`src/rtl/seven_seg_scanner.sv`:
```
// seven_seg_scanner: time-multiplexed driver for a multi-digit 7-segment display.
// Scans one digit per slot and decodes hex nibbles to {a,b,c,d,e,f,g,dp}.
// New data goes into a pending buffer and moves to the displayed buffer only at a
// frame boundary, so a frame never mixes old and new digits.
// Also handles per-digit dp and blanking, leading-zero suppression, and a dead
// time at the start of each slot that prevents ghosting between digits.
module seven_seg_scanner #(
    parameter int DIGITS         = 4,
    parameter int REFRESH_DIV    = 50000,
    parameter int BLANK_CYCLES   = 16,
    parameter int SEG_ACTIVE_LOW = 1,
    parameter int AN_ACTIVE_LOW  = 1
) (
    input  logic                  clk,
    input  logic                  reset,
    input  logic [4*DIGITS-1:0]   value,
    input  logic [DIGITS-1:0]     dp_in,
    input  logic [DIGITS-1:0]     blank_in,
    input  logic                  load,
    input  logic                  lz_suppress,
    input  logic                  enable,
    output logic [7:0]            seg,
    output logic [DIGITS-1:0]     an,
    output logic                  frame_start
);

    localparam int CNT_W = (REFRESH_DIV > 1) ? $clog2(REFRESH_DIV) : 1;
    localparam int IDX_W = (DIGITS > 1) ? $clog2(DIGITS) : 1;

    localparam logic [CNT_W-1:0]  CNT_LAST  = CNT_W'(REFRESH_DIV - 1);
    localparam logic [CNT_W-1:0]  CNT_BLANK = CNT_W'(BLANK_CYCLES);
    localparam logic [IDX_W-1:0]  IDX_LAST  = IDX_W'(DIGITS - 1);
    localparam logic [7:0]        SEG_OFF   = (SEG_ACTIVE_LOW != 0) ? 8'hFF : 8'h00;
    localparam logic [DIGITS-1:0] AN_OFF    = (AN_ACTIVE_LOW != 0) ? {DIGITS{1'b1}}
                                                                   : {DIGITS{1'b0}};

    // Hex nibble to segments a..g, with a in the MSB. A 1 means the segment is lit.
    function automatic logic [6:0] decode_hex(input logic [3:0] nib);
        logic [6:0] segs;
        case (nib)
            4'h0:    segs = 7'b1111110;
            4'h1:    segs = 7'b0110000;
            4'h2:    segs = 7'b1101101;
            4'h3:    segs = 7'b1111001;
            4'h4:    segs = 7'b0110011;
            4'h5:    segs = 7'b1011011;
            4'h6:    segs = 7'b1011111;
            4'h7:    segs = 7'b1110000;
            4'h8:    segs = 7'b1111111;
            4'h9:    segs = 7'b1111011;
            4'hA:    segs = 7'b1110111;
            4'hB:    segs = 7'b0011111;
            4'hC:    segs = 7'b1001110;
            4'hD:    segs = 7'b0111101;
            4'hE:    segs = 7'b1001111;
            default: segs = 7'b1000111;
        endcase
        return segs;
    endfunction

    // Scan state.
    logic [CNT_W-1:0]    cnt_q, cnt_d;
    logic [IDX_W-1:0]    idx_q, idx_d;
    logic                tick;
    logic                frame_tick;

    // Pending buffer, written by load.
    logic                pend_flag_q, pend_flag_d;
    logic [4*DIGITS-1:0] pend_value_q, pend_value_d;
    logic [DIGITS-1:0]   pend_dp_q, pend_dp_d;
    logic [DIGITS-1:0]   pend_blank_q, pend_blank_d;

    // Displayed buffer, updated only at a frame boundary.
    logic [4*DIGITS-1:0] act_value_q, act_value_d;
    logic [DIGITS-1:0]   act_dp_q, act_dp_d;
    logic [DIGITS-1:0]   act_blank_q, act_blank_d;

    // Fields of the digit in the current slot.
    logic [3:0]          cur_nib;
    logic                cur_dp;
    logic                cur_blank;
    logic                cur_lz;
    logic [DIGITS-1:0]   an_onehot;
    logic [DIGITS-1:0]   lz_mask;

    // Output registers.
    logic [7:0]          seg_q, seg_d;
    logic [DIGITS-1:0]   an_q, an_d;
    logic                frame_start_q, frame_start_d;

    // Prescaler and digit index. The index advances at the end of every slot.
    always_comb begin
        tick       = (cnt_q == CNT_LAST);
        frame_tick = tick && (idx_q == IDX_LAST);
        cnt_d      = cnt_q + CNT_W'(1);
        idx_d      = idx_q;
        if (tick) begin
            cnt_d = '0;
            if (idx_q == IDX_LAST) begin
                idx_d = '0;
            end else begin
                idx_d = idx_q + IDX_W'(1);
            end
        end
    end

    // Double buffer. The displayed copy takes the pending copy as it was before this
    // cycle, so a load on the boundary cycle waits for the next frame.
    always_comb begin
        pend_flag_d  = pend_flag_q;
        pend_value_d = pend_value_q;
        pend_dp_d    = pend_dp_q;
        pend_blank_d = pend_blank_q;
        act_value_d  = act_value_q;
        act_dp_d     = act_dp_q;
        act_blank_d  = act_blank_q;
        if (frame_tick && pend_flag_q) begin
            act_value_d = pend_value_q;
            act_dp_d    = pend_dp_q;
            act_blank_d = pend_blank_q;
            pend_flag_d = 1'b0;
        end
        if (load) begin
            pend_value_d = value;
            pend_dp_d    = dp_in;
            pend_blank_d = blank_in;
            pend_flag_d  = 1'b1;
        end
    end

    // A digit counts as a leading zero when it and every digit above it are zero.
    // Digit 0 is never a leading zero.
    always_comb begin : lz_scan
        logic run_zero;
        run_zero = 1'b1;
        lz_mask  = '0;
        for (int i = DIGITS - 1; i >= 1; i--) begin
            run_zero   = run_zero && (act_value_q[4*i +: 4] == 4'h0);
            lz_mask[i] = run_zero;
        end
    end

    // Select the nibble, dp, blank and leading-zero flag of the digit in the current slot.
    always_comb begin
        cur_nib   = 4'h0;
        cur_dp    = 1'b0;
        cur_blank = 1'b1;
        cur_lz    = 1'b0;
        an_onehot = '0;
        for (int i = 0; i < DIGITS; i++) begin
            if (idx_q == IDX_W'(i)) begin
                cur_nib      = act_value_q[4*i +: 4];
                cur_dp       = act_dp_q[i];
                cur_blank    = act_blank_q[i];
                cur_lz       = lz_suppress && lz_mask[i];
                an_onehot[i] = 1'b1;
            end
        end
    end

    // Next output values. A dark slot, the dead time or enable=0 forces all outputs
    // inactive. A suppressed zero that has dp set shows dp only.
    always_comb begin : out_logic
        logic [7:0]        seg_raw;
        logic [DIGITS-1:0] an_raw;
        logic              dark;
        logic              dead;
        seg_raw = 8'h00;
        an_raw  = '0;
        dark    = cur_blank || (cur_lz && !cur_dp);
        dead    = (cnt_q < CNT_BLANK);
        if (enable && !dead && !dark) begin
            an_raw = an_onehot;
            if (cur_lz) begin
                seg_raw = {7'b0000000, cur_dp};
            end else begin
                seg_raw = {decode_hex(cur_nib), cur_dp};
            end
        end
        seg_d         = (SEG_ACTIVE_LOW != 0) ? ~seg_raw : seg_raw;
        an_d          = (AN_ACTIVE_LOW != 0) ? ~an_raw : an_raw;
        frame_start_d = (cnt_q == '0) && (idx_q == '0);
    end

    // All state registers. After reset the display shows every digit blanked.
    always_ff @(posedge clk or posedge reset) begin
        if (reset) begin
            cnt_q         <= '0;
            idx_q         <= '0;
            pend_flag_q   <= 1'b0;
            pend_value_q  <= '0;
            pend_dp_q     <= '0;
            pend_blank_q  <= '0;
            act_value_q   <= '0;
            act_dp_q      <= '0;
            act_blank_q   <= {DIGITS{1'b1}};
            seg_q         <= SEG_OFF;
            an_q          <= AN_OFF;
            frame_start_q <= 1'b0;
        end else begin
            cnt_q         <= cnt_d;
            idx_q         <= idx_d;
            pend_flag_q   <= pend_flag_d;
            pend_value_q  <= pend_value_d;
            pend_dp_q     <= pend_dp_d;
            pend_blank_q  <= pend_blank_d;
            act_value_q   <= act_value_d;
            act_dp_q      <= act_dp_d;
            act_blank_q   <= act_blank_d;
            seg_q         <= seg_d;
            an_q          <= an_d;
            frame_start_q <= frame_start_d;
        end
    end

    assign seg         = seg_q;
    assign an          = an_q;
    assign frame_start = frame_start_q;

endmodule

```
`config.mk`:
```
export PLATFORM = ihp-sg13g2
export DESIGN_NAME = seven_seg_scanner
export DESIGN_NICKNAME = d
export VERILOG_FILES = /design/src/rtl/seven_seg_scanner.sv
export SDC_FILE = /design/constraint.sdc
export NUM_CORES = 1
export LEC_CHECK = 0
export BUFFER_PORTS_ARGS = -buffer_cell sg13g2_buf_2
export CAP_MARGIN = 20
export CORE_MARGIN = 22
export CORE_UTILIZATION = 57
export DETAILED_ROUTE_END_ITERATION = 7
export GPL_ROUTABILITY_DRIVEN = 0
export PLACE_DENSITY = 0.85
export SYNTH_ARGS = -nofsm -noshare
export SYNTH_HDL_FRONTEND = slang
export SYNTH_SLANG_ARGS = --single-unit
```
`constraint.sdc`:
```
create_clock -name clk -period 2.8 [get_ports clk]
set_input_delay 0.56 -clock clk [delete_from_list [all_inputs] [get_ports clk]]
set_output_delay 0.56 -clock clk [all_outputs]
set_load 0.01 [all_outputs]
```
==> parameters.txt, run 1 <==
Parameter                              Value

Outcome
  Status    finished with violations
  Violated checks    max-fanout violations

Clock network
  Setup Fix Bufs, Post-CTS    0
  Gates resized, CTS repair    0
  TritonCTS buffer count    17
  Number of hold buffers added after CTS    0
  Clk sink count    80
  Clock Tree Buf Depth    2
  Cell chosen for the clock root    buf_4
  Clock tree from TritonCTS    built
  Source-to-sink clock delay at the later pin of the worst-skew pair    0.33 ns
  CTS H-Tree Depth    4
  Clock transition time at the flip-flop clock pins of the worst setup and hold paths    0.03 ns

Floorplan
  Effective utilization at floorplan    57.6%
  Horizontal die dimension    151 um
  IO Count    42
  Core Region    11300 um^2
  Die Footprint    22700 um^2
  Cell row count    28
  Die Span Y    151 um
  Number of tap cells inserted    0

Timing
  Worst-case clock skew    0.00464 ns
  Setup violations, final    0
  Share of the cycle needed by the critical path after routing    58.5%
  Transition time of the tightest slew-check pin    0.352 ns
  Final critical path time including I/O delays and setup    1.64 ns
  Fin Setup TNS    0 ns
  Number of pins with negative max-slew slack in the final report    0
  Unrepaired setup endpoints after global routing    no
  Number of hold-slack violations in the final timing report    0
  Peak Freq    0.610 GHz
  Post-route setup slack    1.16 ns
  Number of max-fanout violations in the final report    1
  Slew headroom    86.0%

Power and ir drop
  Internal power    2030 uW
  Fraction of power spent switching nets    13.0%
  Pwr dens    324 nW/um^2
  Standby leakage power    0.301 uW
  Clock share of power    29.8%
  Worst VDD drop    0.00752 V
  Switching power summed over all nets    304 uW
  Sequential share of power    67.7%
  Combinational Power Share    2.5%

Route
  DRC    0
  Post-route antenna net violation count    0
  Metal4 routed wirelength    89 um
  Count of routing violations after the opening detailed-route iteration    80
  Routed length on Metal2    4750 um
  Metal3 WL    3980 um
  Vias    2139
  Detail-routed net length per standard cell    25.0 um
  Routed wire length    8820 um
  Vias per std cell    6.06
  Pre-Repair DR Iteration Count    4

Critical path
  Endpoint kind of the worst setup timing path    register
  Startpoint type of the worst setup path    register
  Arrival time worst endpoint    1.85 ns
  Data required time at the worst endpoint    3.01 ns
  Category of the most critical setup path    register to register
  CP max FO    8

Global route
  Number of antenna violations at the first check in global routing    0
  Total global routing overflow    0
  Vias in the first global route    2271
  Largest net degree at the start of global routing    17
  Wire length of the first global-routing pass    14100 um
  GRT Resource Usage Total    5.70%

Synthesis
  Synth warn    1
  Syn Inst Count    285
  Part of the Yosys area used for sequential elements    60.4%
  Dominant synthesized flop cell    dfrbpq_1
  Number of flip-flops and latches in the synthesized netlist    80
  Mean area per synthesized cell    22.8 um^2
  Area share of the leading cell type in the synthesized netlist    60.4%
  Net count after synthesis    314
  List of most frequent post-synthesis cells    dfrbpq_1 (80), mux2_1 (43), inv_1 (25), nand2_1 (15)
  Cell types occupying the most area after synthesis    dfrbpq_1 (60%), mux2_1 (12%), mux4_1 (2.9%)
  Largest area contributor in the synthesized netlist    dfrbpq_1
  Most frequent cell after synthesis    dfrbpq_1
  Syn Std Cell Area    6490 um^2
  Number of distinct standard cells referenced by the synthesized netlist    33

Placement
  Setup Slack @ Placement    1.16 ns
  HPWL after detailed placement    6870 um
  Number of buffers inserted by port buffering    41

Hold path
  Worst hold path type    register to register

Finish
  Antenna cells    0
  Share of final-layout standard cells stronger than drive strength 1    19.3%
  Area Overhead vs Synth    10.8%
  Number of nets in the layout    384

Flow run
  Total of max-cap violations    0
path summary, 6_finish.rpt:
check,endpoint,slack [ns],cells past startpoint,from
worst max register to register,act_value_q[4]$_DFFE_PP0P_,1.16,5,cnt_q[0]$_DFF_PP0_
max in group asynchronous,cnt_q[11]$_DFF_PP0_,1.61,5,reset
min in group asynchronous,act_dp_q[1]$_DFFE_PP0P_,0.59,2,reset
worst max-delay path,act_value_q[4]$_DFFE_PP0P_,1.16,5,cnt_q[0]$_DFF_PP0_
worst min register to register,act_blank_q[0]$_DFFE_PP1P_,0.29,1,pend_blank_q[0]$_DFFE_PP0P_
worst min-delay path,act_blank_q[0]$_DFFE_PP1P_,0.29,1,pend_blank_q[0]$_DFFE_PP0P_
registers in the layout, indices dropped and copies added (netlist names):
name          flops
pend_blank_q      4
act_blank_q       4
cnt_q            16
pend_value_q     16
idx_q             2
seg               8
an                4
act_dp_q          4
pend_dp_q         4
pend_flag_q       1
act_value_q      16
frame_start       1
layer usage:
layer / up-vias / share of wire [%] / global-route usage (%)
Metal1: 1188 / - / -
Metal3: 19 / 45 / 9.07
Metal4: 0 / 1.0 / 0
Metal2: 932 / 54 / 14.4
Metal5: - / 0 / 0
layout by cell type, fill, tap and decap left out, drive strengths merged:
cell    synthesis  final
dfrbpq         80     80
buf            12     80
inv            25     25
a21o            2      2
nor3           13     13
nor4            8      8
nor2           13     13
or2             4      4
o21ai           9      9
nand2          16     16
mux4            5      5
or3             1      1
xor2            4      4
nand4           7      7
nor2b           1      1
nand2b          7      7
and2            3      3
a221oi          2      2
xnor2          13     13
a21oi           5      5
mux2           45     45
nand3           9      9
or4             1      1
worst max-delay path, cell delays in order (launching register included):
cell	delay (ns)
dfrbpq_1	0.24
nand4_1	0.33
nor4_2	0.23
buf_1	0.25
buf_1	0.25
mux2_1	0.21
cells by family after synthesis:
family                 Yosys count  synth area share (%)
multiplexers                    50                  15.6
XOR/XNOR                        17                  3.80
AND/OR/NAND/NOR                 83                  12.0
AO/OA/AOI/OAI                   18                  2.79
buffers and inverters           37                  5.50
flip-flops                      80                  60.4
area by class of cell:
| class | instances | area (um^2) |
|---|---|---|
| repair buffers | 63 | 533 |
| clock buffers | 17 | 392 |
| flip-flops and latches | 80 | 3920 |
| inverters | 25 | 136 |
| fillers | 518 | 4080 |
| multi-input cells | 168 | 2220 |
power groups by stage:
stage	Clock (uW)	Sequential, uW	Combinational (uW)
2_1_floorplan	0	1590	36.5
3_3_place_gp	0	1590	56.6
3_5_place_dp	0	1590	58.7
4_1_cts	710	1580	58.9
5_1_grt	748	1580	63.4
6_report	696	1580	58.0
stage by stage:
stage	power, uW	util (%)	instance area, um^2	instances	hold WS, ns
CTS	2350	63.8	7200	353	0.288
global route	2390	63.8	7200	353	0.303
global placement	1650	60.3	6810	336	0.281
finish	2330	63.8	7200	353	0.287
floorplan	1630	-	6490	285	0.257
detailed placement	1650	60.3	6810	336	0.282
Power figures use the tool's default switching activity.
==> inputs of run 2 (changes only) <==
==> constraint.sdc (replaced) <==
create_clock -name clk -period 1.6 [get_ports clk]
set_input_delay 0.32 -clock clk [delete_from_list [all_inputs] [get_ports clk]]
set_output_delay 0.32 -clock clk [all_outputs]
set_load 0.01 [all_outputs]
==> run 2 against run 1 <==
  * The run still ends with max-fanout violations unresolved
  * Sequential cell count unchanged
  * Sequential power up 75%
  * Worst hold slack worse by 0.11 ns
  * Final cell count up 2.8%
  * Fmax up 21%
  * Highest routed layer unchanged
==> parameters.txt, run 2 (synthesized netlist as in run 1, its figures left out) <==
Parameter                              Value

Route
  Detail-routed net length per standard cell    24.3 um
  DRC    0
  Vias    2119
  Pre-Repair DR Iteration Count    4
  Vias per std cell    5.84
  Post-route antenna net violation count    0
  Count of routing violations after the opening detailed-route iteration    115
  Metal3 WL    3930 um
  Routed wire length    8830 um
  Metal4 routed wirelength    45 um
  Routed length on Metal2    4850 um

Placement
  Dpl cells    346
  HPWL after detailed placement    7010 um
  Placement Cell Area    6890 um^2
  Setup Slack @ Placement    0.256 ns
  Number of buffers inserted by port buffering    41

Timing
  Post-route setup slack    0.244 ns
  Transition time of the tightest slew-check pin    0.317 ns
  Number of hold-slack violations in the final timing report    0
  Number of pins with negative max-slew slack in the final report    0
  Worst-case clock skew    0.00352 ns
  Number of max-fanout violations in the final report    1
  Share of the cycle needed by the critical path after routing    84.7%
  Setup violations, final    0
  Slew headroom    87.4%
  Unrepaired setup endpoints after global routing    no
  Peak Freq    0.738 GHz
  Fin Setup TNS    0 ns
  Final critical path time including I/O delays and setup    1.36 ns

Finish
  Share of final-layout standard cells stronger than drive strength 1    19.3%
  Largest registers ranked by flip-flop count    act_value_q (16), cnt_q (16), pend_value_q (16)
  Leading cell types in the layout, fill and taps excluded    dfrbpq_1 (80), mux2_1 (43), buf_2 (42), buf_1 (30), inv_1 (24)
  Area of all placed cells without fillers    7280 um^2
  Final standard cell count with taps included and fillers excluded    363
  Most common library cell in the layout ignoring fill and taps    dfrbpq_1
  Antenna cells    0
  Fillcell total    533
  Number of nets in the layout    394
  Utilization after layout    64.5%
  Area Overhead vs Synth    12.1%

Floorplan
  IO Count    42
  Effective utilization at floorplan    57.6%
  Core Region    11300 um^2
  Number of tap cells inserted    0
  Die Footprint    22700 um^2
  Die Span Y    151 um
  Cell row count    28
  Horizontal die dimension    151 um

Clock network
  Clock tree from TritonCTS    built
  Source-to-sink clock delay at the later pin of the worst-skew pair    0.33 ns
  Clock Tree Buf Depth    2
  Setup Fix Bufs, Post-CTS    0
  Clock transition time at the flip-flop clock pins of the worst setup and hold paths    0.03 ns
  CTS H-Tree Depth    4
  Clk sink count    80
  Gates resized, CTS repair    0
  Number of hold buffers added after CTS    0
  Cell chosen for the clock root    buf_4
  TritonCTS buffer count    17

Critical path
  CP max FO    8
  Arrival time worst endpoint    1.57 ns
  Startpoint type of the worst setup path    register
  Category of the most critical setup path    register to register
  Worst reg2reg startpoint    cnt_q[11]$_DFF_PP0_
  Source of the critical timing path    cnt_q[11]$_DFF_PP0_
  Data required time at the worst endpoint    1.82 ns
  Endpoint kind of the worst setup timing path    register
  Reg-to-reg setup timing slack    0.24 ns
  Logic depth of the worst register-to-register path    6

Global route
  GRT Resource Usage Total    5.80%
  Number of antenna violations at the first check in global routing    0
  Wire length of the first global-routing pass    14200 um
  Total global routing overflow    0
  Largest net degree at the start of global routing    17
  Vias in the first global route    2271

Power and ir drop
  Combinational Power Share    2.5%
  Standby leakage power    0.295 uW
  Clock share of power    29.7%
  Pwr dens    561 nW/um^2
  Fraction of power spent switching nets    12.9%
  Switching power summed over all nets    526 uW
  Sequential share of power    67.7%
  Worst VDD drop    0.0129 V
  Internal power    3550 uW

Outcome
  Violated checks    max-fanout violations
  Status    finished with violations

Hold path
  Worst hold path type    input port to register
  Worst hold path depth    2
  Source of the worst hold timing path    value[9]

Flow run
  Total of max-cap violations    0
-- run 2: stage by stage --
stage | hold slack, ns | power (uW)
CTS | 0.159 | 4100
floorplan | 0.257 | 2850
detailed placement | 0.280 | 2900
global placement | 0.281 | 2890
finish | 0.175 | 4080
global route | 0.144 | 4190
-- run 2: power by group through the flow --
stage	logic, uW	registers, uW	clock network [uW]
final	103	2760	1210
after global routing	113	2770	1310
after CTS	104	2760	1230
after detailed placement	104	2790	0
after global placement	101	2790	0
after floorplan	63.9	2780	0
-- run 2: final timing paths --
check                                              end
setup / recovery            act_value_q[5]$_DFFE_PP0P_
hold / removal             pend_value_q[9]$_DFFE_PP0P_
setup reg to reg            act_value_q[5]$_DFFE_PP0P_
hold reg to reg             act_value_q[6]$_DFFE_PP0P_
max in group asynchronous          cnt_q[11]$_DFF_PP0_
min in group asynchronous     pend_dp_q[3]$_DFFE_PP0P_
-- run 2: layout make-up --
type                    instances  area [um^2]  area share [%]
inverters                      25          138            1.89
repair buffers                 73          613            8.42
flip-flops and latches         80         3920            53.8
multi-input cells             168         2220            30.5
clock buffers                  17          392            5.38
-- run 2: critical path, stage by stage, from the launching register on --
cell	delay [ns]
dfrbpq_1	0.21
nor3_1	0.18
nand2_2	0.14
nor4_2	0.16
buf_4	0.16
buf_1	0.19
mux2_1	0.20
-- run 2: per-layer routing --
layer   vias to the layer above  GRT usage [%]  share of wire [%]
Metal1                     1211              -                  -
Metal2                      890           14.8                 55
Metal3                       18           9.11                 45
Metal4                        0              0               0.51
Metal5                        -              0                  0
==> inputs of run 3 (changes only) <==
--- a/config.mk
+++ b/config.mk
@@ -8,10 +8,10 @@
 export BUFFER_PORTS_ARGS = -buffer_cell sg13g2_buf_2
 export CAP_MARGIN = 20
 export CORE_MARGIN = 22
-export CORE_UTILIZATION = 57
+export CORE_UTILIZATION = 52
 export DETAILED_ROUTE_END_ITERATION = 7
 export GPL_ROUTABILITY_DRIVEN = 0
-export PLACE_DENSITY = 0.85
+export PLACE_DENSITY = 0.82
 export SYNTH_ARGS = -nofsm -noshare
 export SYNTH_HDL_FRONTEND = slang
 export SYNTH_SLANG_ARGS = --single-unit
==> constraint.sdc (replaced) <==
create_clock -name clk -period 1.1 [get_ports clk]
set_input_delay 0.22 -clock clk [delete_from_list [all_inputs] [get_ports clk]]
set_output_delay 0.22 -clock clk [all_outputs]
set_load 0.01 [all_outputs]
==> run 3 against run 2 <==
  * The flow finishes with violations (max-fanout violations, negative setup slack)
  * Via count is 18% higher
  * Die area increased by 6.8%
  * Wire length grew 22%
  * Clock-buffer cell count grew 15
  * Sequential power up 46%
  * Total power is 52% higher
  * Largest cell class unchanged
  * Worst hold slack worse by 0.10 ns
  * Non-clock buffer count up 54
  * Largest power group unchanged
  * Critical endpoint is now seg[5]$_DFF_PP1_
  * Global-route usage grew 0.44 points
  * First-iteration DRC count increased by 10%
  * Design area rose by 14%
  * Sequential share of layout area shrank 6.3 points
==> parameters.txt, run 3 (synthesized netlist as in run 1, its figures left out) <==
Parameter                              Value

Critical path
  CP max FO    4
  Data required time at the worst endpoint    1.30 ns
  Category of the most critical setup path    register to register
  Endpoint kind of the worst setup timing path    register
  Arrival time worst endpoint    1.38 ns
  Startpoint type of the worst setup path    register
  Reg-to-reg setup timing slack    -0.08 ns

Timing
  Number of pins with negative max-slew slack in the final report    0
  Unrepaired setup endpoints after global routing    yes
  Transition time of the tightest slew-check pin    0.236 ns
  Setup violations, final    30
  Share of the cycle needed by the critical path after routing    107%
  Final critical path time including I/O delays and setup    1.18 ns
  Number of hold-slack violations in the final timing report    0
  Final hold slack    0.0754 ns
  Slew headroom    90.6%
  Post-route setup slack    -0.0774 ns
  Number of max-fanout violations in the final report    1
  Peak Freq    0.849 GHz
  Worst-case clock skew    0.00708 ns

Finish
  Largest registers ranked by flip-flop count    act_value_q (16), cnt_q (16), pend_value_q (16)
  Fillcell total    520
  Footprint of the flip-flops and latches    3930 um^2
  Number of nets in the layout    448
  Leading cell types in the layout, fill and taps excluded    dfrbpq_1 (74), buf_1 (66), buf_2 (61), mux2_1 (43), inv_1 (24)
  Antenna cells    0
  Most common library cell in the layout ignoring fill and taps    dfrbpq_1
  Share of final-layout standard cells stronger than drive strength 1    31.7%
  Area Overhead vs Synth    27.4%
  Multi-input gate area    2380 um^2
  Final standard cell count with taps included and fillers excluded    432

Route
  Vias per std cell    5.80
  Pre-Repair DR Iteration Count    4
  Count of routing violations after the opening detailed-route iteration    127
  Routed wire length    10800 um
  Vias    2507
  DRC    0
  Post-route antenna net violation count    0
  Detail-routed net length per standard cell    24.9 um

Global route
  Wire length of the first global-routing pass    16900 um
  Total global routing overflow    0
  GRT Resource Usage Total    6.25%
  Number of antenna violations at the first check in global routing    0
  Largest net degree at the start of global routing    17
  Vias in the first global route    2626

Floorplan
  Die Footprint    24300 um^2
  Effective utilization at floorplan    53.2%
  Horizontal die dimension    156 um
  Core Region    12200 um^2
  Die Span Y    156 um
  Number of tap cells inserted    0
  IO Count    42
  Cell row count    29

Clock network
  Clock Tree Buf Depth    2
  Number of hold buffers added after CTS    0
  CTS H-Tree Depth    4
  Clock tree from TritonCTS    built
  TritonCTS buffer count    17
  Cell chosen for the clock root    buf_4
  Clock transition time at the flip-flop clock pins of the worst setup and hold paths    0.04 ns
  Source-to-sink clock delay at the later pin of the worst-skew pair    0.33 ns
  Clk sink count    80

Power and ir drop
  Pwr dens    748 nW/um^2
  Worst VDD drop    0.00700 V
  Standby leakage power    0.316 uW

Flow run
  Total of max-cap violations    0

Placement
  HPWL after detailed placement    7610 um
  Number of buffers inserted by port buffering    41
  Dpl cells    373

Outcome
  Status    finished with violations
  Violated checks    max-fanout violations, negative setup slack

Hold path
  Worst hold path type    input port to register
-- run 3: changes by cell type in the layout (fill, tap and decap cells not counted), moves of 10 or more --
| cell | delta |
|---|---|
| buf_1 | +36 |
| buf_2 | +19 |
| nor3_1 | -10 |
| nor3_2 | +10 |
-- run 3: layout make-up --
cell class                 count  share of cell area, %
clock buffer                  32                   6.05
timing repair buffer         127                   15.9
multi-input combinational    168                   28.8
sequential                    80                   47.5
inverter                      25                   1.71
-- run 3: metal layers --
metal   track usage [%]  wire, um  part of all wire (%)
Metal5                0         0                     0
Metal4                0       254                   2.4
Metal3             9.36      4370                    41
Metal2             16.5      6130                    57
-- run 3: where the power goes --
part	total [uW]	switching [uW]	internal (uW)
Sequential	4020	33.3	3990
Combinational	159	68.1	91.2
Clock	2010	762	1250
Total	6190	863	5330
-- run 3: through the flow --
| step | util (%) | setup slack (ns) | cell area, um^2 | total power (uW) | TNS [ns] |
|---|---|---|---|---|---|
| 2_1_floorplan | - | -0.0812 | 6530 | 4140 | -1.46 |
| 3_3_place_gp | 59.1 | -0.0301 | 7220 | 4210 | -0.282 |
| 3_5_place_dp | 59.2 | -0.283 | 7220 | 4220 | -2.26 |
| 4_1_cts | 65.6 | -0.0768 | 8010 | 6220 | -1.41 |
| 5_1_grt | 67.8 | -0.136 | 8270 | 6340 | -4.10 |
| 6_report | 67.8 | -0.0774 | 8270 | 6190 | -1.48 |
-- run 3: repair_timing --
item	in CTS	in global routing
setup endpoints to repair	29	45
gates resized for setup	21	30
endpoints found under the hold margin	0	0
pin swaps	7	20
setup buffers	16	14
-- run 3: worst max-delay path: stages, from the launching register on --
cell	delay, ns
dfrbpq_2	0.19
nor4_2	0.18
buf_1	0.11
nand4_1	0.15
nand4_1	0.11
or2_1	0.16
buf_2	0.11
a221oi_1	0.04
-- run 3: final timing paths --
path                                                 start                     endpoint  cells after the start
min in group asynchronous                            reset           cnt_q[8]$_DFF_PP0_                      2
worst max register to register         cnt_q[10]$_DFF_PP0_             seg[5]$_DFF_PP1_                      7
worst min-delay path                              value[0]  pend_value_q[0]$_DFFE_PP0P_                      2
worst max-delay path                   cnt_q[10]$_DFF_PP0_             seg[5]$_DFF_PP1_                      7
max in group asynchronous                            reset        frame_start$_DFF_PP0_                      4
worst min register to register  act_blank_q[3]$_DFFE_PP1P_   act_blank_q[3]$_DFFE_PP1P_                      2
